===== config.mk =====
export PLATFORM = asap7
export DESIGN_NAME = seven_segment_scanner
export DESIGN_NICKNAME = d
export VERILOG_FILES = /design/src/rtl/seven_segment_scanner.sv
export SDC_FILE = /design/constraint.sdc
export NUM_CORES = 1
export LEC_CHECK = 0
export ABC_CLOCK_PERIOD_IN_PS = 450
export BUFFER_PORTS_ARGS = -buffer_cell BUFx2_ASAP7_75t_R
export CAP_MARGIN = 30
export CELL_PAD_IN_SITES_DETAIL_PLACEMENT = 0
export CELL_PAD_IN_SITES_GLOBAL_PLACEMENT = 1
export CORE_ASPECT_RATIO = 0.6
export CORE_UTILIZATION = 43
export CORNER = WC
export DETAILED_ROUTE_END_ITERATION = 16
export PLACE_DENSITY_LB_ADDON = 0.15
export SKIP_LAST_GASP = 1
export SYNTH_ARGS = -nofsm -noshare
export SYNTH_HDL_FRONTEND = slang
export SYNTH_SLANG_ARGS = --single-unit

===== constraint.sdc =====
# times in ps, capacitances in fF
create_clock -name clk -period 450 [get_ports clk]
set_input_delay 135 -clock clk [delete_from_list [all_inputs] [get_ports clk]]
set_output_delay 135 -clock clk [all_outputs]
set_load 1 [all_outputs]

===== src/rtl/seven_segment_scanner.sv =====
// Time-multiplexed hex display driver: scans DIGITS digits, one REFRESH_DIV-cycle slot each,
// with a per-frame shadow of the inputs, leading-zero blanking and ghost suppression.
module seven_segment_scanner #(
    parameter int DIGITS        = 4,
    parameter int REFRESH_DIV   = 27000,
    parameter int COMMON_ANODE  = 1,
    parameter int BLANK_LEADING = 1
) (
    input  logic                clk,
    input  logic                reset,
    input  logic                enable,
    input  logic [4*DIGITS-1:0] value,
    input  logic [DIGITS-1:0]   dp_in,
    output logic [6:0]          segments,
    output logic                dp,
    output logic [DIGITS-1:0]   digit_sel,
    output logic                frame_done
);
    localparam int CW = $clog2(REFRESH_DIV);
    localparam int IW = (DIGITS > 1) ? $clog2(DIGITS) : 1;
    localparam logic [CW-1:0] CNT_LAST = CW'(REFRESH_DIV - 1);
    localparam logic [IW-1:0] IDX_LAST = IW'(DIGITS - 1);
    localparam bit INVERT = (COMMON_ANODE != 0);

    localparam logic [6:0]        SEG_OFF = INVERT ? 7'h7F : 7'h00;
    localparam logic              DP_OFF  = INVERT;
    localparam logic [DIGITS-1:0] SEL_OFF = INVERT ? {DIGITS{1'b1}} : {DIGITS{1'b0}};

    logic [CW-1:0]       cnt;
    logic [IW-1:0]       idx;
    logic [4*DIGITS-1:0] shadow_value;
    logic [DIGITS-1:0]   shadow_dp;
    logic                tick;
    logic                wrap_tick;

    function automatic logic [6:0] hex_decode(input logic [3:0] nib);
        case (nib)
            4'h0: hex_decode = 7'h3F;
            4'h1: hex_decode = 7'h06;
            4'h2: hex_decode = 7'h5B;
            4'h3: hex_decode = 7'h4F;
            4'h4: hex_decode = 7'h66;
            4'h5: hex_decode = 7'h6D;
            4'h6: hex_decode = 7'h7D;
            4'h7: hex_decode = 7'h07;
            4'h8: hex_decode = 7'h7F;
            4'h9: hex_decode = 7'h6F;
            4'hA: hex_decode = 7'h77;
            4'hB: hex_decode = 7'h7C;
            4'hC: hex_decode = 7'h39;
            4'hD: hex_decode = 7'h5E;
            4'hE: hex_decode = 7'h79;
            default: hex_decode = 7'h71;
        endcase
    endfunction

    assign tick      = enable && (cnt == CNT_LAST);
    assign wrap_tick = tick && (idx == IDX_LAST);

    // NOTE: sequential state uses non-blocking assignments so every register samples pre-edge values.
    always_ff @(posedge clk or posedge reset) begin
        if (reset) begin
            cnt          <= '0;
            idx          <= '0;
            shadow_value <= '0;
            shadow_dp    <= '0;
        end else if (enable) begin
            cnt <= (cnt == CNT_LAST) ? '0 : cnt + CW'(1);
            if (tick)
                idx <= (idx == IDX_LAST) ? '0 : idx + IW'(1);
            if (wrap_tick) begin
                shadow_value <= value;
                shadow_dp    <= dp_in;
            end
        end
    end

    logic [3:0]        cur_nib;
    logic              cur_dp;
    logic              blank;
    logic              upper_zero;
    logic [6:0]        seg_active;
    logic [DIGITS-1:0] sel_active;

    // NOTE: every always_comb output gets a default first so no latch can be inferred.
    always_comb begin
        cur_nib    = '0;
        cur_dp     = 1'b0;
        blank      = 1'b0;
        upper_zero = 1'b1;
        sel_active = '0;
        for (int i = 0; i < DIGITS; i++) begin
            if (idx == IW'(i)) begin
                cur_nib       = shadow_value[4*i +: 4];
                cur_dp        = shadow_dp[i];
                sel_active[i] = 1'b1;
            end
        end
        // Walk from the most significant digit down; upper_zero covers nibbles i..DIGITS-1.
        for (int i = DIGITS - 1; i >= 1; i--) begin
            if (shadow_value[4*i +: 4] != 4'h0)
                upper_zero = 1'b0;
            if (idx == IW'(i))
                blank = (BLANK_LEADING != 0) && upper_zero;
        end
        seg_active = blank ? 7'h00 : hex_decode(cur_nib);
    end

    always_ff @(posedge clk or posedge reset) begin
        if (reset) begin
            segments   <= SEG_OFF;
            dp         <= DP_OFF;
            digit_sel  <= SEL_OFF;
            frame_done <= 1'b0;
        end else begin
            frame_done <= wrap_tick;
            if (!enable) begin
                segments  <= SEG_OFF;
                dp        <= DP_OFF;
                digit_sel <= SEL_OFF;
            end else begin
                segments  <= INVERT ? ~seg_active : seg_active;
                dp        <= INVERT ? ~cur_dp : cur_dp;
                // cnt==0 marks the first cycle of a slot: keep all digits dark while segments settle.
                if (cnt == '0)
                    digit_sel <= SEL_OFF;
                else
                    digit_sel <= INVERT ? ~sel_active : sel_active;
            end
        end
    end
endmodule


==> report_table.html, run 1 <==
<table>
<tr><th>Metric</th><th>Value</th></tr>
<tr><th colspan="2">Route</th></tr>
<tr><td>Detail Route M3 WL</td><td>262 um</td></tr>
<tr><td>M4 Routed Length</td><td>66 um</td></tr>
<tr><td>Number of design-rule violations left by the first detailed-router iteration</td><td>47</td></tr>
<tr><td>Average wire length per cell after detail routing</td><td>between 1.5 and 2 um</td></tr>
<tr><td>Number of DRC violations after detailed routing</td><td>0</td></tr>
<tr><td>Remaining antenna violation count after routing</td><td>0</td></tr>
<tr><td>Pre-antenna DRT Iters</td><td>2</td></tr>
<tr><td>Via count</td><td>2683</td></tr>
<tr><td>M2 Routed Length</td><td>between 300 and 400 um</td></tr>
<tr><td>Final Routed Wirelength</td><td>a little over 700 um</td></tr>
<tr><td>Routed via count divided by cell count</td><td>6.51</td></tr>
<tr><th colspan="2">Global routing</th></tr>
<tr><td>Aggregate global-route resource usage</td><td>under 10%</td></tr>
<tr><td>Congestion Overflow GR</td><td>0</td></tr>
<tr><td>First-pass GRT wire length</td><td>1150 um</td></tr>
<tr><td>Global-route M3 utilization</td><td>under 10%</td></tr>
<tr><td>Via count of the first global-routing pass</td><td>~2200</td></tr>
<tr><td>Largest net degree at the start of global routing</td><td>31</td></tr>
<tr><td>M4 Use GR</td><td>2.61%</td></tr>
<tr><td>GR Util M2</td><td>19.5%</td></tr>
<tr><td>Gr busiest metal</td><td>M2</td></tr>
<tr><th colspan="2">Power and ir drop</th></tr>
<tr><td>Cell internal power dissipation</td><td>~0.17 mW</td></tr>
<tr><td>Static leakage power</td><td>422 nW</td></tr>
<tr><td>Net switching power figure</td><td>between 0.07 and 0.08 mW</td></tr>
<tr><td>Relative contribution of the clock network to total power</td><td>roughly a fifth</td></tr>
<tr><td>Worst-case vdd ir drop</td><td>1.61 mV</td></tr>
<tr><td>Power density over the cells</td><td>between 5000 and 6000 nW/um^2</td></tr>
<tr><td>Sw frac</td><td>between 30% and 40%</td></tr>
<tr><td>Combinational group share of total power</td><td>31.1%</td></tr>
<tr><td>Part of the power in registers</td><td>between 40% and 50%</td></tr>
<tr><th colspan="2">Timing</th></tr>
<tr><td>Number of endpoints with negative hold slack in the final report</td><td>0</td></tr>
<tr><td>Number of endpoints failing setup at the final stage</td><td>0</td></tr>
<tr><td>Pins over their slew limit</td><td>0</td></tr>
<tr><td>Fmax</td><td>about 2300 MHz</td></tr>
<tr><td>RSZ-0062 raised after global routing</td><td>no</td></tr>
<tr><td>Final total negative setup slack</td><td>0 ps</td></tr>
<tr><td>Worst Tran Pin Value</td><td>about 140 ps</td></tr>
<tr><td>Post-Route Skew</td><td>7.83 ps</td></tr>
<tr><td>Max-slew headroom</td><td>56.8%</td></tr>
<tr><td>Post-layout minimum cycle time</td><td>444 ps</td></tr>
<tr><td>Fin crit share</td><td>a little over nine tenths</td></tr>
<tr><td>Min setup slack post-route</td><td>6.07 ps</td></tr>
<tr><th colspan="2">Floorplan</th></tr>
<tr><td>Area of the core region</td><td>89.8 um^2</td></tr>
<tr><td>Ports</td><td>36</td></tr>
<tr><td>Effective utilization at floorplan</td><td>44.1%</td></tr>
<tr><td>Die height</td><td>between 9 and 10 um</td></tr>
<tr><td>Count of standard-cell rows</td><td>27</td></tr>
<tr><td>Area of the die</td><td>136 um^2</td></tr>
<tr><td>Chip Width</td><td>14.4 um</td></tr>
<tr><th colspan="2">Worst hold path</th></tr>
<tr><td>Class of the worst hold path</td><td>input port to async pin</td></tr>
<tr><th colspan="2">Clocking</th></tr>
<tr><td>Clock insertion delay at the later pin of the skew report</td><td>86 ps</td></tr>
<tr><td>TritonCTS clock tree</td><td>done</td></tr>
<tr><td>H-tree level count</td><td>2</td></tr>
<tr><td>CTS Buf Count</td><td>5</td></tr>
<tr><td>Number of buffers added to fix hold violations after cts</td><td>0</td></tr>
<tr><td>Clock tree buffer depth</td><td>2</td></tr>
<tr><td>Number of sinks on the clock net</td><td>50</td></tr>
<tr><td>Cell at the root of the clock tree</td><td>BUFx4</td></tr>
<tr><td>Clk slew on worst S/H paths</td><td>38 ps</td></tr>
<tr><th colspan="2">Synthesis</th></tr>
<tr><td>Synth Register Bits</td><td>50</td></tr>
<tr><td>Syn. warnings</td><td>1</td></tr>
<tr><td>Number of unique standard cell types used by synthesis</td><td>31</td></tr>
<tr><td>Main synth FF type</td><td>DFFASRHQNx1</td></tr>
<tr><td>Mean area per synthesized cell</td><td>~0.16 um^2</td></tr>
<tr><td>Post-synthesis cell area</td><td>39.6 um^2</td></tr>
<tr><td>Sequential element share of the synthesized area</td><td>47.9%</td></tr>
<tr><td>Share of flip-flops with an asynchronous set or reset</td><td>100%</td></tr>
<tr><td>Post-Synthesis Cells</td><td>249</td></tr>
<tr><th colspan="2">Final layout</th></tr>
<tr><td>Non-filler cells, final</td><td>412</td></tr>
<tr><td>Share of cells above drive strength 1</td><td>39.4%</td></tr>
<tr><td>Count of nets after finishing</td><td>380</td></tr>
<tr><td>Most common cell after layout, fill and taps aside</td><td>BUFx2</td></tr>
<tr><td>Most frequent cells in the layout</td><td>BUFx2, DFFASRHQNx1, TIEHIx1, NAND2x1, OA21x2</td></tr>
<tr><td>Design Area, Final</td><td>between 40 and 50 um^2</td></tr>
<tr><td>Layout area overhead</td><td>20.5%</td></tr>
<tr><td>Fraction of the core area covered by cells at the end of the flow</td><td>between 50% and 60%</td></tr>
<tr><td>Diodes inserted</td><td>0</td></tr>
<tr><td>Number of filler instances in the final layout</td><td>between 400 and 500</td></tr>
<tr><th colspan="2">Worst setup path</th></tr>
<tr><td>Library cell contributing the largest single delay on the critical path</td><td>DFFASRHQNx1</td></tr>
<tr><td>Family of cells with the greatest summed delay on the critical path</td><td>simple AND/OR/NAND/NOR gates</td></tr>
<tr><td>Crit Reg-Reg Startpoint</td><td>cnt[2]</td></tr>
<tr><td>Classification of the worst setup path</td><td>flip-flop to flip-flop</td></tr>
<tr><td>Critical R2R Capture</td><td>shadow_dp[2]</td></tr>
<tr><td>Largest fanout on the critical path</td><td>30</td></tr>
<tr><td>Worst-path cell chain</td><td>OR4x1 &gt; OR3x1 &gt; OR5x1 &gt; BUFx10 &gt; NAND2x1 &gt; OA21x2</td></tr>
<tr><td>Critical Path AT</td><td>between 500 and 600 ps</td></tr>
<tr><td>Required time of the critical path</td><td>507 ps</td></tr>
<tr><td>Worst setup EP type</td><td>flip-flop</td></tr>
<tr><td>Worst stage delay on the critical path</td><td>103 ps</td></tr>
<tr><td>Number of cells traversed by the worst register-to-register path</td><td>6</td></tr>
<tr><td>R2R setup slack</td><td>6 ps</td></tr>
<tr><td>Type of element launching the critical path</td><td>flip-flop</td></tr>
<tr><td>Crit path buffers/inverters</td><td>1</td></tr>
<tr><th colspan="2">Placement</th></tr>
<tr><td>Total of buffers placed on input and output ports</td><td>35</td></tr>
<tr><td>Total placed instance area</td><td>46.9 um^2</td></tr>
<tr><td>Final HPWL from detailed placement</td><td>546 um</td></tr>
<tr><td>Placed cells</td><td>404</td></tr>
<tr><td>Placer's final routability congestion estimate</td><td>0.542</td></tr>
<tr><td>Pre-CTS worst setup slack</td><td>-1.32 ps</td></tr>
<tr><th colspan="2">Outcome</th></tr>
<tr><td>Run status</td><td>finished, final reports clean</td></tr>
<tr><th colspan="2">Job</th></tr>
<tr><td>Maximum capacitance violations</td><td>0</td></tr>
</table>
stage by stage:
step / power (mW) / hold WS, ps
global route: 0.254 / 55.0
floorplan: 0.174 / 98.5
finish: 0.244 / 58.2
detailed placement: 0.196 / 103
CTS: 0.246 / 58.0
global placement: 0.195 / 103
cell type report:
| class | instances | area (um^2) | share of cell area [%] |
|---|---|---|---|
| Clock inverter | 1 | 0.0729 | 0.153 |
| Clock buffer | 7 | 0.656 | 1.38 |
| Sequential cell | 50 | 19.0 | 39.7 |
| Inverter | 22 | 1.02 | 2.14 |
| Tie cell | 50 | 2.19 | 4.59 |
| Timing Repair Buffer | 64 | 5.07 | 10.6 |
| Tap cell | 54 | 1.57 | 3.30 |
| Multi-Input combinational cell | 164 | 18.2 | 38.1 |
logic make-up (layout without fill, tap and decap cells):
logic type	after synthesis	in the layout	share of synthesized area (%)
fa+ha+maj	1	1	0.332
compound gates	63	63	20.5
simple gates	90	90	21.0
xor+xnor	10	10	4.05
other cells	1	50	0.111
flops	50	50	47.9
buf+inv	34	94	6.12
state kept, by name, indices dropped and copies added, names as in the netlist:
register and flops:
shadow_value 16, cnt 15, segments 7, digit_sel 4, shadow_dp 4, idx 2
dp 1, frame_done 1
synth_stat cells (3+ instances only):
cell type     n  share of area (%)
OAI21x1       8                2.4
AO21x1        8                1.8
OR4x1         6                1.5
DFFASRHQNx1  50                 48
OA211x2       6                1.8
OR3x1        12                2.7
AND4x1        8                2.1
OA21x2       22                5.7
BUFx2         5               0.92
AO221x1       5                1.8
AOI211x1      5                2.2
BUFx3         3               0.66
INVx1        21                2.3
XOR2x2        6                2.4
AND2x2       19                4.2
AO211x2       7                4.1
NAND2x1      29                6.4
AND3x1        7                1.5
XNOR2x2       4                1.6
power groups by stage:
stage	clock network (mW)	registers (mW)	logic, mW
after CTS	0.0525	0.117	0.0759
after floorplan	0	0.124	0.0502
after global routing	0.0558	0.118	0.0801
after global placement	0	0.120	0.0754
final	0.0509	0.117	0.0758
after detailed placement	0	0.120	0.0759
metal layers:
metal	share of wire, %	vias up
M1	-	1029
M2	51	1500
M3	37	131
M4	9.3	23
M5	2.5	0
M6	0	0
M7	0	-
what timing repair did:
action / CTS / global route
endpoints found under the setup margin: 0 / 13
resized for setup: 0 / 2
hold endpoints to repair: 0 / 0
setup buffers: 0 / 0
worst max path at each step:
stage | startpoint | endpoint | cells after the start
after floorplan | cnt[2] | shadow_value[7] | 7
after global placement | enable | shadow_dp[2] | 7
after detailed placement | enable | shadow_dp[3] | 7
after CTS | cnt[1] | shadow_dp[1] | 6
after global routing | cnt[2] | shadow_value[6] | 6
final | cnt[2] | shadow_dp[2] | 6
No activity file was read; power rests on OpenSTA's default activity.
==> run 2: changes to the inputs <==
--- a/config.mk
+++ b/config.mk
@@ -15,6 +15,7 @@
 export CORNER = WC
 export DETAILED_ROUTE_END_ITERATION = 16
 export PLACE_DENSITY_LB_ADDON = 0.15
+export RECOVER_POWER = 50
 export SKIP_LAST_GASP = 1
 export SYNTH_ARGS = -nofsm -noshare
 export SYNTH_HDL_FRONTEND = slang
==> run 2 against run 1 <==
  * Core utilization shrank 0.15 points
  * Routed wire length grew 0.14%
  * Highest routed layer unchanged
  * Largest cell class unchanged
  * Sequential share of layout area grew 0.11 points
  * First-iteration DRC count shrank 2.1%
  * Clock skew grew 0.067 ps
  * Maximum frequency shrank 0.19%
  * Global-route usage is the same
  * Cell count is the same
  * Register-to-register slack is essentially flat
==> report_table.html, run 2 (synthesis results as in run 1) <==
<table>
<tr><th>Metric</th><th>Value</th></tr>
<tr><th colspan="2">Outcome</th></tr>
<tr><td>Run status</td><td>finished, final reports clean</td></tr>
<tr><th colspan="2">Power and ir drop</th></tr>
<tr><td>Worst-case vdd ir drop</td><td>roughly 1.6 mV</td></tr>
<tr><td>Cell internal power dissipation</td><td>0.168 mW</td></tr>
<tr><td>Part of the power in registers</td><td>48.1%</td></tr>
<tr><td>Relative contribution of the clock network to total power</td><td>around a fifth</td></tr>
<tr><td>Sw frac</td><td>31.1%</td></tr>
<tr><td>Power density over the cells</td><td>5130 nW/um^2</td></tr>
<tr><td>Static leakage power</td><td>419 nW</td></tr>
<tr><td>Net switching power figure</td><td>0.0757 mW</td></tr>
<tr><td>Combinational group share of total power</td><td>between 30% and 40%</td></tr>
<tr><th colspan="2">Timing</th></tr>
<tr><td>Min setup slack post-route</td><td>5.22 ps</td></tr>
<tr><td>Worst Tran Pin Value</td><td>approximately 190 ps</td></tr>
<tr><td>Number of endpoints with negative hold slack in the final report</td><td>0</td></tr>
<tr><td>Pins over their slew limit</td><td>0</td></tr>
<tr><td>Max-slew headroom</td><td>40.7%</td></tr>
<tr><td>Number of endpoints failing setup at the final stage</td><td>0</td></tr>
<tr><td>Fmax</td><td>~2200 MHz</td></tr>
<tr><td>Post-layout minimum cycle time</td><td>approximately 440 ps</td></tr>
<tr><td>Fin crit share</td><td>about 99%</td></tr>
<tr><td>RSZ-0062 raised after global routing</td><td>no</td></tr>
<tr><td>Post-Route Skew</td><td>7.90 ps</td></tr>
<tr><th colspan="2">Worst setup path</th></tr>
<tr><td>Worst stage delay on the critical path</td><td>103 ps</td></tr>
<tr><td>Worst-path cell chain</td><td>OR4x1 &gt; OR3x1 &gt; OR5x1 &gt; BUFx10 &gt; NAND2x1 &gt; OA21x2</td></tr>
<tr><td>Worst setup EP type</td><td>flip-flop</td></tr>
<tr><td>Family of cells with the greatest summed delay on the critical path</td><td>simple AND/OR/NAND/NOR gates</td></tr>
<tr><td>Classification of the worst setup path</td><td>flip-flop to flip-flop</td></tr>
<tr><td>Crit path buffers/inverters</td><td>1</td></tr>
<tr><td>Library cell contributing the largest single delay on the critical path</td><td>DFFASRHQNx1</td></tr>
<tr><td>Largest fanout on the critical path</td><td>30</td></tr>
<tr><td>Type of element launching the critical path</td><td>flip-flop</td></tr>
<tr><td>Critical Path AT</td><td>around 500 ps</td></tr>
<tr><td>Required time of the critical path</td><td>507 ps</td></tr>
<tr><th colspan="2">Final layout</th></tr>
<tr><td>Count of nets after finishing</td><td>380</td></tr>
<tr><td>Layout area overhead</td><td>20.2%</td></tr>
<tr><td>Most frequent cells in the layout</td><td>BUFx2, DFFASRHQNx1, TIEHIx1, NAND2x1, OA21x2</td></tr>
<tr><td>Diodes inserted</td><td>0</td></tr>
<tr><td>Design Area, Final</td><td>47.6 um^2</td></tr>
<tr><td>Regs by FF count</td><td>shadow_value (16), cnt (15), segments (7)</td></tr>
<tr><td>Number of filler instances in the final layout</td><td>480</td></tr>
<tr><td>Most common cell after layout, fill and taps aside</td><td>BUFx2</td></tr>
<tr><td>Largest register by flop count</td><td>shadow_value</td></tr>
<tr><td>Share of cells above drive strength 1</td><td>a little under 40%</td></tr>
<tr><td>Max reg flops</td><td>16</td></tr>
<tr><th colspan="2">Placement</th></tr>
<tr><td>Pre-CTS worst setup slack</td><td>-1.32 ps</td></tr>
<tr><td>Total placed instance area</td><td>46.9 um^2</td></tr>
<tr><td>Total of buffers placed on input and output ports</td><td>35</td></tr>
<tr><td>Placer's final routability congestion estimate</td><td>0.542</td></tr>
<tr><td>Final HPWL from detailed placement</td><td>approximately 550 um</td></tr>
<tr><th colspan="2">Job</th></tr>
<tr><td>Maximum capacitance violations</td><td>0</td></tr>
<tr><th colspan="2">Clocking</th></tr>
<tr><td>Post-CTS sizing</td><td>0</td></tr>
<tr><td>Cell at the root of the clock tree</td><td>BUFx4</td></tr>
<tr><td>H-tree level count</td><td>2</td></tr>
<tr><td>Clock insertion delay at the later pin of the skew report</td><td>between 80 and 90 ps</td></tr>
<tr><td>Clk slew on worst S/H paths</td><td>roughly 39 ps</td></tr>
<tr><td>Number of buffers added to fix hold violations after cts</td><td>0</td></tr>
<tr><td>TritonCTS clock tree</td><td>done</td></tr>
<tr><td>CTS Buf Count</td><td>5</td></tr>
<tr><td>Number of sinks on the clock net</td><td>50</td></tr>
<tr><td>Clock tree buffer depth</td><td>2</td></tr>
<tr><td># Post-CTS Setup Buffers</td><td>0</td></tr>
<tr><th colspan="2">Global routing</th></tr>
<tr><td>Via count of the first global-routing pass</td><td>2225</td></tr>
<tr><td>Congestion Overflow GR</td><td>0</td></tr>
<tr><td>Aggregate global-route resource usage</td><td>6.71%</td></tr>
<tr><td>First-pass GRT wire length</td><td>1150 um</td></tr>
<tr><td>Largest net degree at the start of global routing</td><td>31</td></tr>
<tr><th colspan="2">Floorplan</th></tr>
<tr><td>Die height</td><td>between 9 and 10 um</td></tr>
<tr><td>Count of standard-cell rows</td><td>27</td></tr>
<tr><td>Area of the die</td><td>136 um^2</td></tr>
<tr><td>Ports</td><td>36</td></tr>
<tr><td>Effective utilization at floorplan</td><td>44.1%</td></tr>
<tr><td>Area of the core region</td><td>between 80 and 90 um^2</td></tr>
<tr><td>Chip Width</td><td>around 14 um</td></tr>
<tr><th colspan="2">Route</th></tr>
<tr><td>Via count</td><td>2682</td></tr>
<tr><td>Number of design-rule violations left by the first detailed-router iteration</td><td>46</td></tr>
<tr><td>Routed via count divided by cell count</td><td>6.51</td></tr>
<tr><td>Number of DRC violations after detailed routing</td><td>0</td></tr>
<tr><td>Pre-antenna DRT Iters</td><td>2</td></tr>
<tr><td>Average wire length per cell after detail routing</td><td>around 1.7 um</td></tr>
<tr><td>Final Routed Wirelength</td><td>711 um</td></tr>
<tr><td>Remaining antenna violation count after routing</td><td>0</td></tr>
<tr><th colspan="2">Worst hold path</th></tr>
<tr><td>Class of the worst hold path</td><td>input port to async pin</td></tr>
</table>
[run 2: changes by cell type in the layout (fill, tap and decap cells not counted)]
cell,previous run,this run
BUFx2,60,62
BUFx5,1,0
BUFx6f,3,2
INVx1,20,21
INVx2,1,0
[run 2: final timing paths]
kind                                 start               end  slack [ps]  depth (start not counted)
max                                 cnt[2]      shadow_dp[2]           5                          6
max in group asynchronous            reset                dp         171                          3
min in group clk                 value[14]  shadow_value[14]          76                          2
max reg2reg                         cnt[2]      shadow_dp[2]           5                          6
min                                  reset        frame_done          70                          2
min reg2reg                shadow_value[2]   shadow_value[2]         101                          2
[run 2: area by class of cell]
class	count	area, um^2	share of cell area, %
Sequential cell	50	19.0	39.9
Tap cell	54	1.57	3.31
Multi-Input combinational cell	164	18.2	38.2
Timing Repair Buffer	64	4.96	10.4
Tie cell	50	2.19	4.60
Inverter	22	1.01	2.12
Clock inverter	1	0.0729	0.153
Clock buffer	7	0.656	1.38
[run 2: through the flow]
stage	setup TNS (ps)	utilization (%)	power [mW]	cells	hold WS (ps)
after global routing	0	53.0	0.254	412	69.8
after detailed placement	-5.17	52.3	0.196	404	103
after global placement	0	52.3	0.195	404	103
after CTS	0	53.1	0.246	412	58.0
after floorplan	0	-	0.174	298	98.5
final	0	53.0	0.244	412	70.2
[run 2: power groups by stage]
stage	sequential (mW)	combinational (mW)	clock, mW
after floorplan	0.124	0.0502	0
after global placement	0.120	0.0754	0
after detailed placement	0.120	0.0759	0
after CTS	0.117	0.0759	0.0525
after global routing	0.118	0.0798	0.0558
final	0.117	0.0755	0.0510
[run 2: layer usage]
layer | routed length (um) | up-vias | global-route usage (%)
M1 | - | 1029 | -
M2 | 360 | 1496 | 19.5
M3 | 267 | 134 | 9.59
M4 | 65 | 23 | 2.61
M5 | 17 | 0 | 1.55
M6 | 0 | 0 | 0
M7 | 0 | - | 0
[run 2: worst reg2reg max path, stage delays in order, from the launching register on]
cell,delay (ps)
DFFASRHQNx1,103
OR4x1,66
OR3x1,51
OR5x1,75
BUFx10,51
NAND2x1,39
OA21x2,35
==> run 3: changes to the inputs <==
--- a/config.mk
+++ b/config.mk
@@ -5,7 +5,6 @@
 export SDC_FILE = /design/constraint.sdc
 export NUM_CORES = 1
 export LEC_CHECK = 0
-export ABC_CLOCK_PERIOD_IN_PS = 450
 export BUFFER_PORTS_ARGS = -buffer_cell BUFx2_ASAP7_75t_R
 export CAP_MARGIN = 30
 export CELL_PAD_IN_SITES_DETAIL_PLACEMENT = 0
==> constraint.sdc (replaced) <==
# times in ps, capacitances in fF
create_clock -name clk -period 450 [get_ports clk]
set_input_delay 90 -clock clk [delete_from_list [all_inputs] [get_ports clk]]
set_output_delay 90 -clock clk [all_outputs]
set_load 1 [all_outputs]
==> run 3 against run 2 <==
  * The run now ends with slew limit, setup timing unresolved
  * Count of clock-buffer cells in the layout unchanged
  * Non-clock buffer count decreased by 3
  * Sequential share of layout area about the same
  * Critical path depth unchanged
  * Critical endpoint is now shadow_value[14]
==> report_table.html, run 3 (synthesis results as in run 1) <==
<table>
<tr><th>Metric</th><th>Value</th></tr>
<tr><th colspan="2">Timing</th></tr>
<tr><td>Min setup slack post-route</td><td>-1.24 ps</td></tr>
<tr><td>Post-layout minimum cycle time</td><td>451 ps</td></tr>
<tr><td>Post-Route Skew</td><td>approximately 7.3 ps</td></tr>
<tr><td>Worst Tran Pin Value</td><td>355 ps</td></tr>
<tr><td>Pins over their slew limit</td><td>23</td></tr>
<tr><td>Fmax</td><td>2220 MHz</td></tr>
<tr><td>Fin crit share</td><td>100%</td></tr>
<tr><td>Max-slew headroom</td><td>-11.0%</td></tr>
<tr><td>RSZ-0062 raised after global routing</td><td>yes</td></tr>
<tr><td>Final total negative setup slack</td><td>-1.24 ps</td></tr>
<tr><td>Number of endpoints failing setup at the final stage</td><td>1</td></tr>
<tr><td>Worst hold slack after final layout</td><td>approximately 30 ps</td></tr>
<tr><td>Number of endpoints with negative hold slack in the final report</td><td>0</td></tr>
<tr><th colspan="2">Final layout</th></tr>
<tr><td>Largest register by flop count</td><td>shadow_value</td></tr>
<tr><td>Most common cell after layout, fill and taps aside</td><td>BUFx2</td></tr>
<tr><td>Max reg flops</td><td>16</td></tr>
<tr><td>Layout area overhead</td><td>20.3%</td></tr>
<tr><td>Non-filler cells, final</td><td>409</td></tr>
<tr><td>Share of cells above drive strength 1</td><td>38.6%</td></tr>
<tr><td>Regs by FF count</td><td>shadow_value (16), cnt (15), segments (7)</td></tr>
<tr><td>Most frequent cells in the layout</td><td>BUFx2, DFFASRHQNx1, TIEHIx1, NAND2x1, OA21x2</td></tr>
<tr><td>Number of filler instances in the final layout</td><td>481</td></tr>
<tr><td>Diodes inserted</td><td>0</td></tr>
<tr><td>Count of nets after finishing</td><td>377</td></tr>
<tr><th colspan="2">Worst setup path</th></tr>
<tr><td>Critical R2R Capture</td><td>shadow_value[14]</td></tr>
<tr><td>Number of cells traversed by the worst register-to-register path</td><td>6</td></tr>
<tr><td>R2R setup slack</td><td>-1 ps</td></tr>
<tr><td>Largest fanout on the critical path</td><td>34</td></tr>
<tr><td>Crit Reg-Reg Startpoint</td><td>cnt[1]</td></tr>
<tr><td>Worst setup EP type</td><td>flip-flop</td></tr>
<tr><td>Classification of the worst setup path</td><td>flip-flop to flip-flop</td></tr>
<tr><td>Required time of the critical path</td><td>507 ps</td></tr>
<tr><td>Critical Path AT</td><td>509 ps</td></tr>
<tr><td>Type of element launching the critical path</td><td>flip-flop</td></tr>
<tr><th colspan="2">Floorplan</th></tr>
<tr><td>Area of the core region</td><td>89.8 um^2</td></tr>
<tr><td>Die height</td><td>9.43 um</td></tr>
<tr><td>Area of the die</td><td>between 100 and 150 um^2</td></tr>
<tr><td>Effective utilization at floorplan</td><td>44.1%</td></tr>
<tr><td>Chip Width</td><td>around 14 um</td></tr>
<tr><td>Count of standard-cell rows</td><td>27</td></tr>
<tr><td>Ports</td><td>36</td></tr>
<tr><th colspan="2">Global routing</th></tr>
<tr><td>Congestion Overflow GR</td><td>0</td></tr>
<tr><td>Largest net degree at the start of global routing</td><td>35</td></tr>
<tr><td>First-pass GRT wire length</td><td>roughly 1200 um</td></tr>
<tr><td>GR Util M2</td><td>19.6%</td></tr>
<tr><td>Global-route M3 utilization</td><td>under 10%</td></tr>
<tr><td>M4 Use GR</td><td>2.76%</td></tr>
<tr><td>Aggregate global-route resource usage</td><td>6.80%</td></tr>
<tr><td>Via count of the first global-routing pass</td><td>between 2000 and 2500</td></tr>
<tr><td>Gr busiest metal</td><td>M2</td></tr>
<tr><th colspan="2">Route</th></tr>
<tr><td>Number of DRC violations after detailed routing</td><td>0</td></tr>
<tr><td>Pre-antenna DRT Iters</td><td>3</td></tr>
<tr><td>Routed via count divided by cell count</td><td>6.43</td></tr>
<tr><td>Remaining antenna violation count after routing</td><td>0</td></tr>
<tr><td>Final Routed Wirelength</td><td>723 um</td></tr>
<tr><td>Average wire length per cell after detail routing</td><td>1.77 um</td></tr>
<tr><td>Via count</td><td>2631</td></tr>
<tr><td>Number of design-rule violations left by the first detailed-router iteration</td><td>61</td></tr>
<tr><th colspan="2">Outcome</th></tr>
<tr><td>Run status</td><td>complete, but fails checks</td></tr>
<tr><td>Violations in the final reports</td><td>slew limit, setup timing</td></tr>
<tr><th colspan="2">Power and ir drop</th></tr>
<tr><td>Static leakage power</td><td>420 nW</td></tr>
<tr><td>Worst-case vdd ir drop</td><td>approximately 2 mV</td></tr>
<tr><td>Power density over the cells</td><td>5380 nW/um^2</td></tr>
<tr><th colspan="2">Clocking</th></tr>
<tr><td>Clk slew on worst S/H paths</td><td>45 ps</td></tr>
<tr><td>TritonCTS clock tree</td><td>done</td></tr>
<tr><td>CTS Buf Count</td><td>5</td></tr>
<tr><td># Post-CTS Setup Buffers</td><td>0</td></tr>
<tr><td>Number of sinks on the clock net</td><td>50</td></tr>
<tr><td>Clock tree buffer depth</td><td>2</td></tr>
<tr><td>Clock insertion delay at the later pin of the skew report</td><td>slightly below 90 ps</td></tr>
<tr><td>Cell at the root of the clock tree</td><td>BUFx4</td></tr>
<tr><td>H-tree level count</td><td>2</td></tr>
<tr><th colspan="2">Placement</th></tr>
<tr><td>Total of buffers placed on input and output ports</td><td>35</td></tr>
<tr><td>Final HPWL from detailed placement</td><td>552 um</td></tr>
<tr><td>Placer's final routability congestion estimate</td><td>0.555</td></tr>
<tr><td>Placed cells</td><td>401</td></tr>
<tr><th colspan="2">Job</th></tr>
<tr><td>Maximum capacitance violations</td><td>0</td></tr>
<tr><th colspan="2">Worst hold path</th></tr>
<tr><td>Class of the worst hold path</td><td>input port to flip-flop</td></tr>
<tr><td>Worst Hold Path Cells</td><td>2</td></tr>
<tr><td>Startpoint of the worst hold path</td><td>value[3]</td></tr>
<tr><td>Hold endpoint</td><td>shadow_value[3]</td></tr>
</table>
-- run 3: cell types whose count changed in the layout (fill, tap and decap cells not counted), sizes merged --
cell,before,now
BUF,71,68
-- run 3: stage by stage --
stage | utilization, % | setup WS, ps | instance area (um^2) | power, mW
final | 53.1 | -1.24 | 47.6 | 0.256
after global placement | 51.9 | 2.44 | 46.6 | 0.195
after detailed placement | 51.9 | -2.34 | 46.6 | 0.196
after CTS | 53.1 | 3.53 | 47.6 | 0.257
after floorplan | - | 1.40 | 41.7 | 0.174
after global routing | 53.1 | -8.11 | 47.6 | 0.266
-- run 3: worst max path at each step --
stage	startpoint	to	slack, ps	depth (start not counted)
6_report	cnt[1]	shadow_value[14]	-1	6
2_1_floorplan	cnt[2]	shadow_value[7]	1	7
5_1_grt	cnt[1]	shadow_value[10]	-8	6
3_5_place_dp	cnt[2]	shadow_value[9]	-2	6
4_1_cts	cnt[1]	shadow_value[9]	4	6
3_3_place_gp	cnt[5]	shadow_value[11]	2	6
-- run 3: where the power goes --
group / leakage, nW / switching (mW) / internal, mW
clock network: 17.2 / 0.0329 / 0.0298
registers: 133 / 0.0103 / 0.107
logic: 270 / 0.0351 / 0.0407
-- run 3: layout make-up --
cell class / count / area [um^2] / share of cell area, %
Sequential cell: 50 / 19.0 / 39.8
Multi-Input combinational cell: 164 / 18.2 / 38.1
Timing Repair Buffer: 61 / 4.77 / 10.0
Tie cell: 50 / 2.19 / 4.59
Tap cell: 54 / 1.57 / 3.31
Inverter: 22 / 1.01 / 2.11
Clock buffer: 7 / 0.889 / 1.87
Clock inverter: 1 / 0.0875 / 0.184
-- run 3: repair_timing --
action / in CTS / in global routing
gates resized for setup: 3 / 1
pin swaps: 0 / 0
setup endpoints to repair: 8 / 16
hold buffers: 0 / 0
-- run 3: per-layer routing --
metal | share of wire (%) | wire length (um) | vias to the layer above
M7 | 0 | 0 | -
M6 | 0 | 0 | 0
M5 | 1.9 | 14 | 0
M4 | 11 | 83 | 18
M3 | 38 | 274 | 141
M2 | 49 | 351 | 1449
M1 | - | - | 1023
-- run 3: critical path: stages, from the launching register on --
cell	delay, ps
DFFASRHQNx1	102
OR4x1	68
OR3x1	51
OR5x1	77
BUFx10	53
NAND2x1	27
OA21x2	36
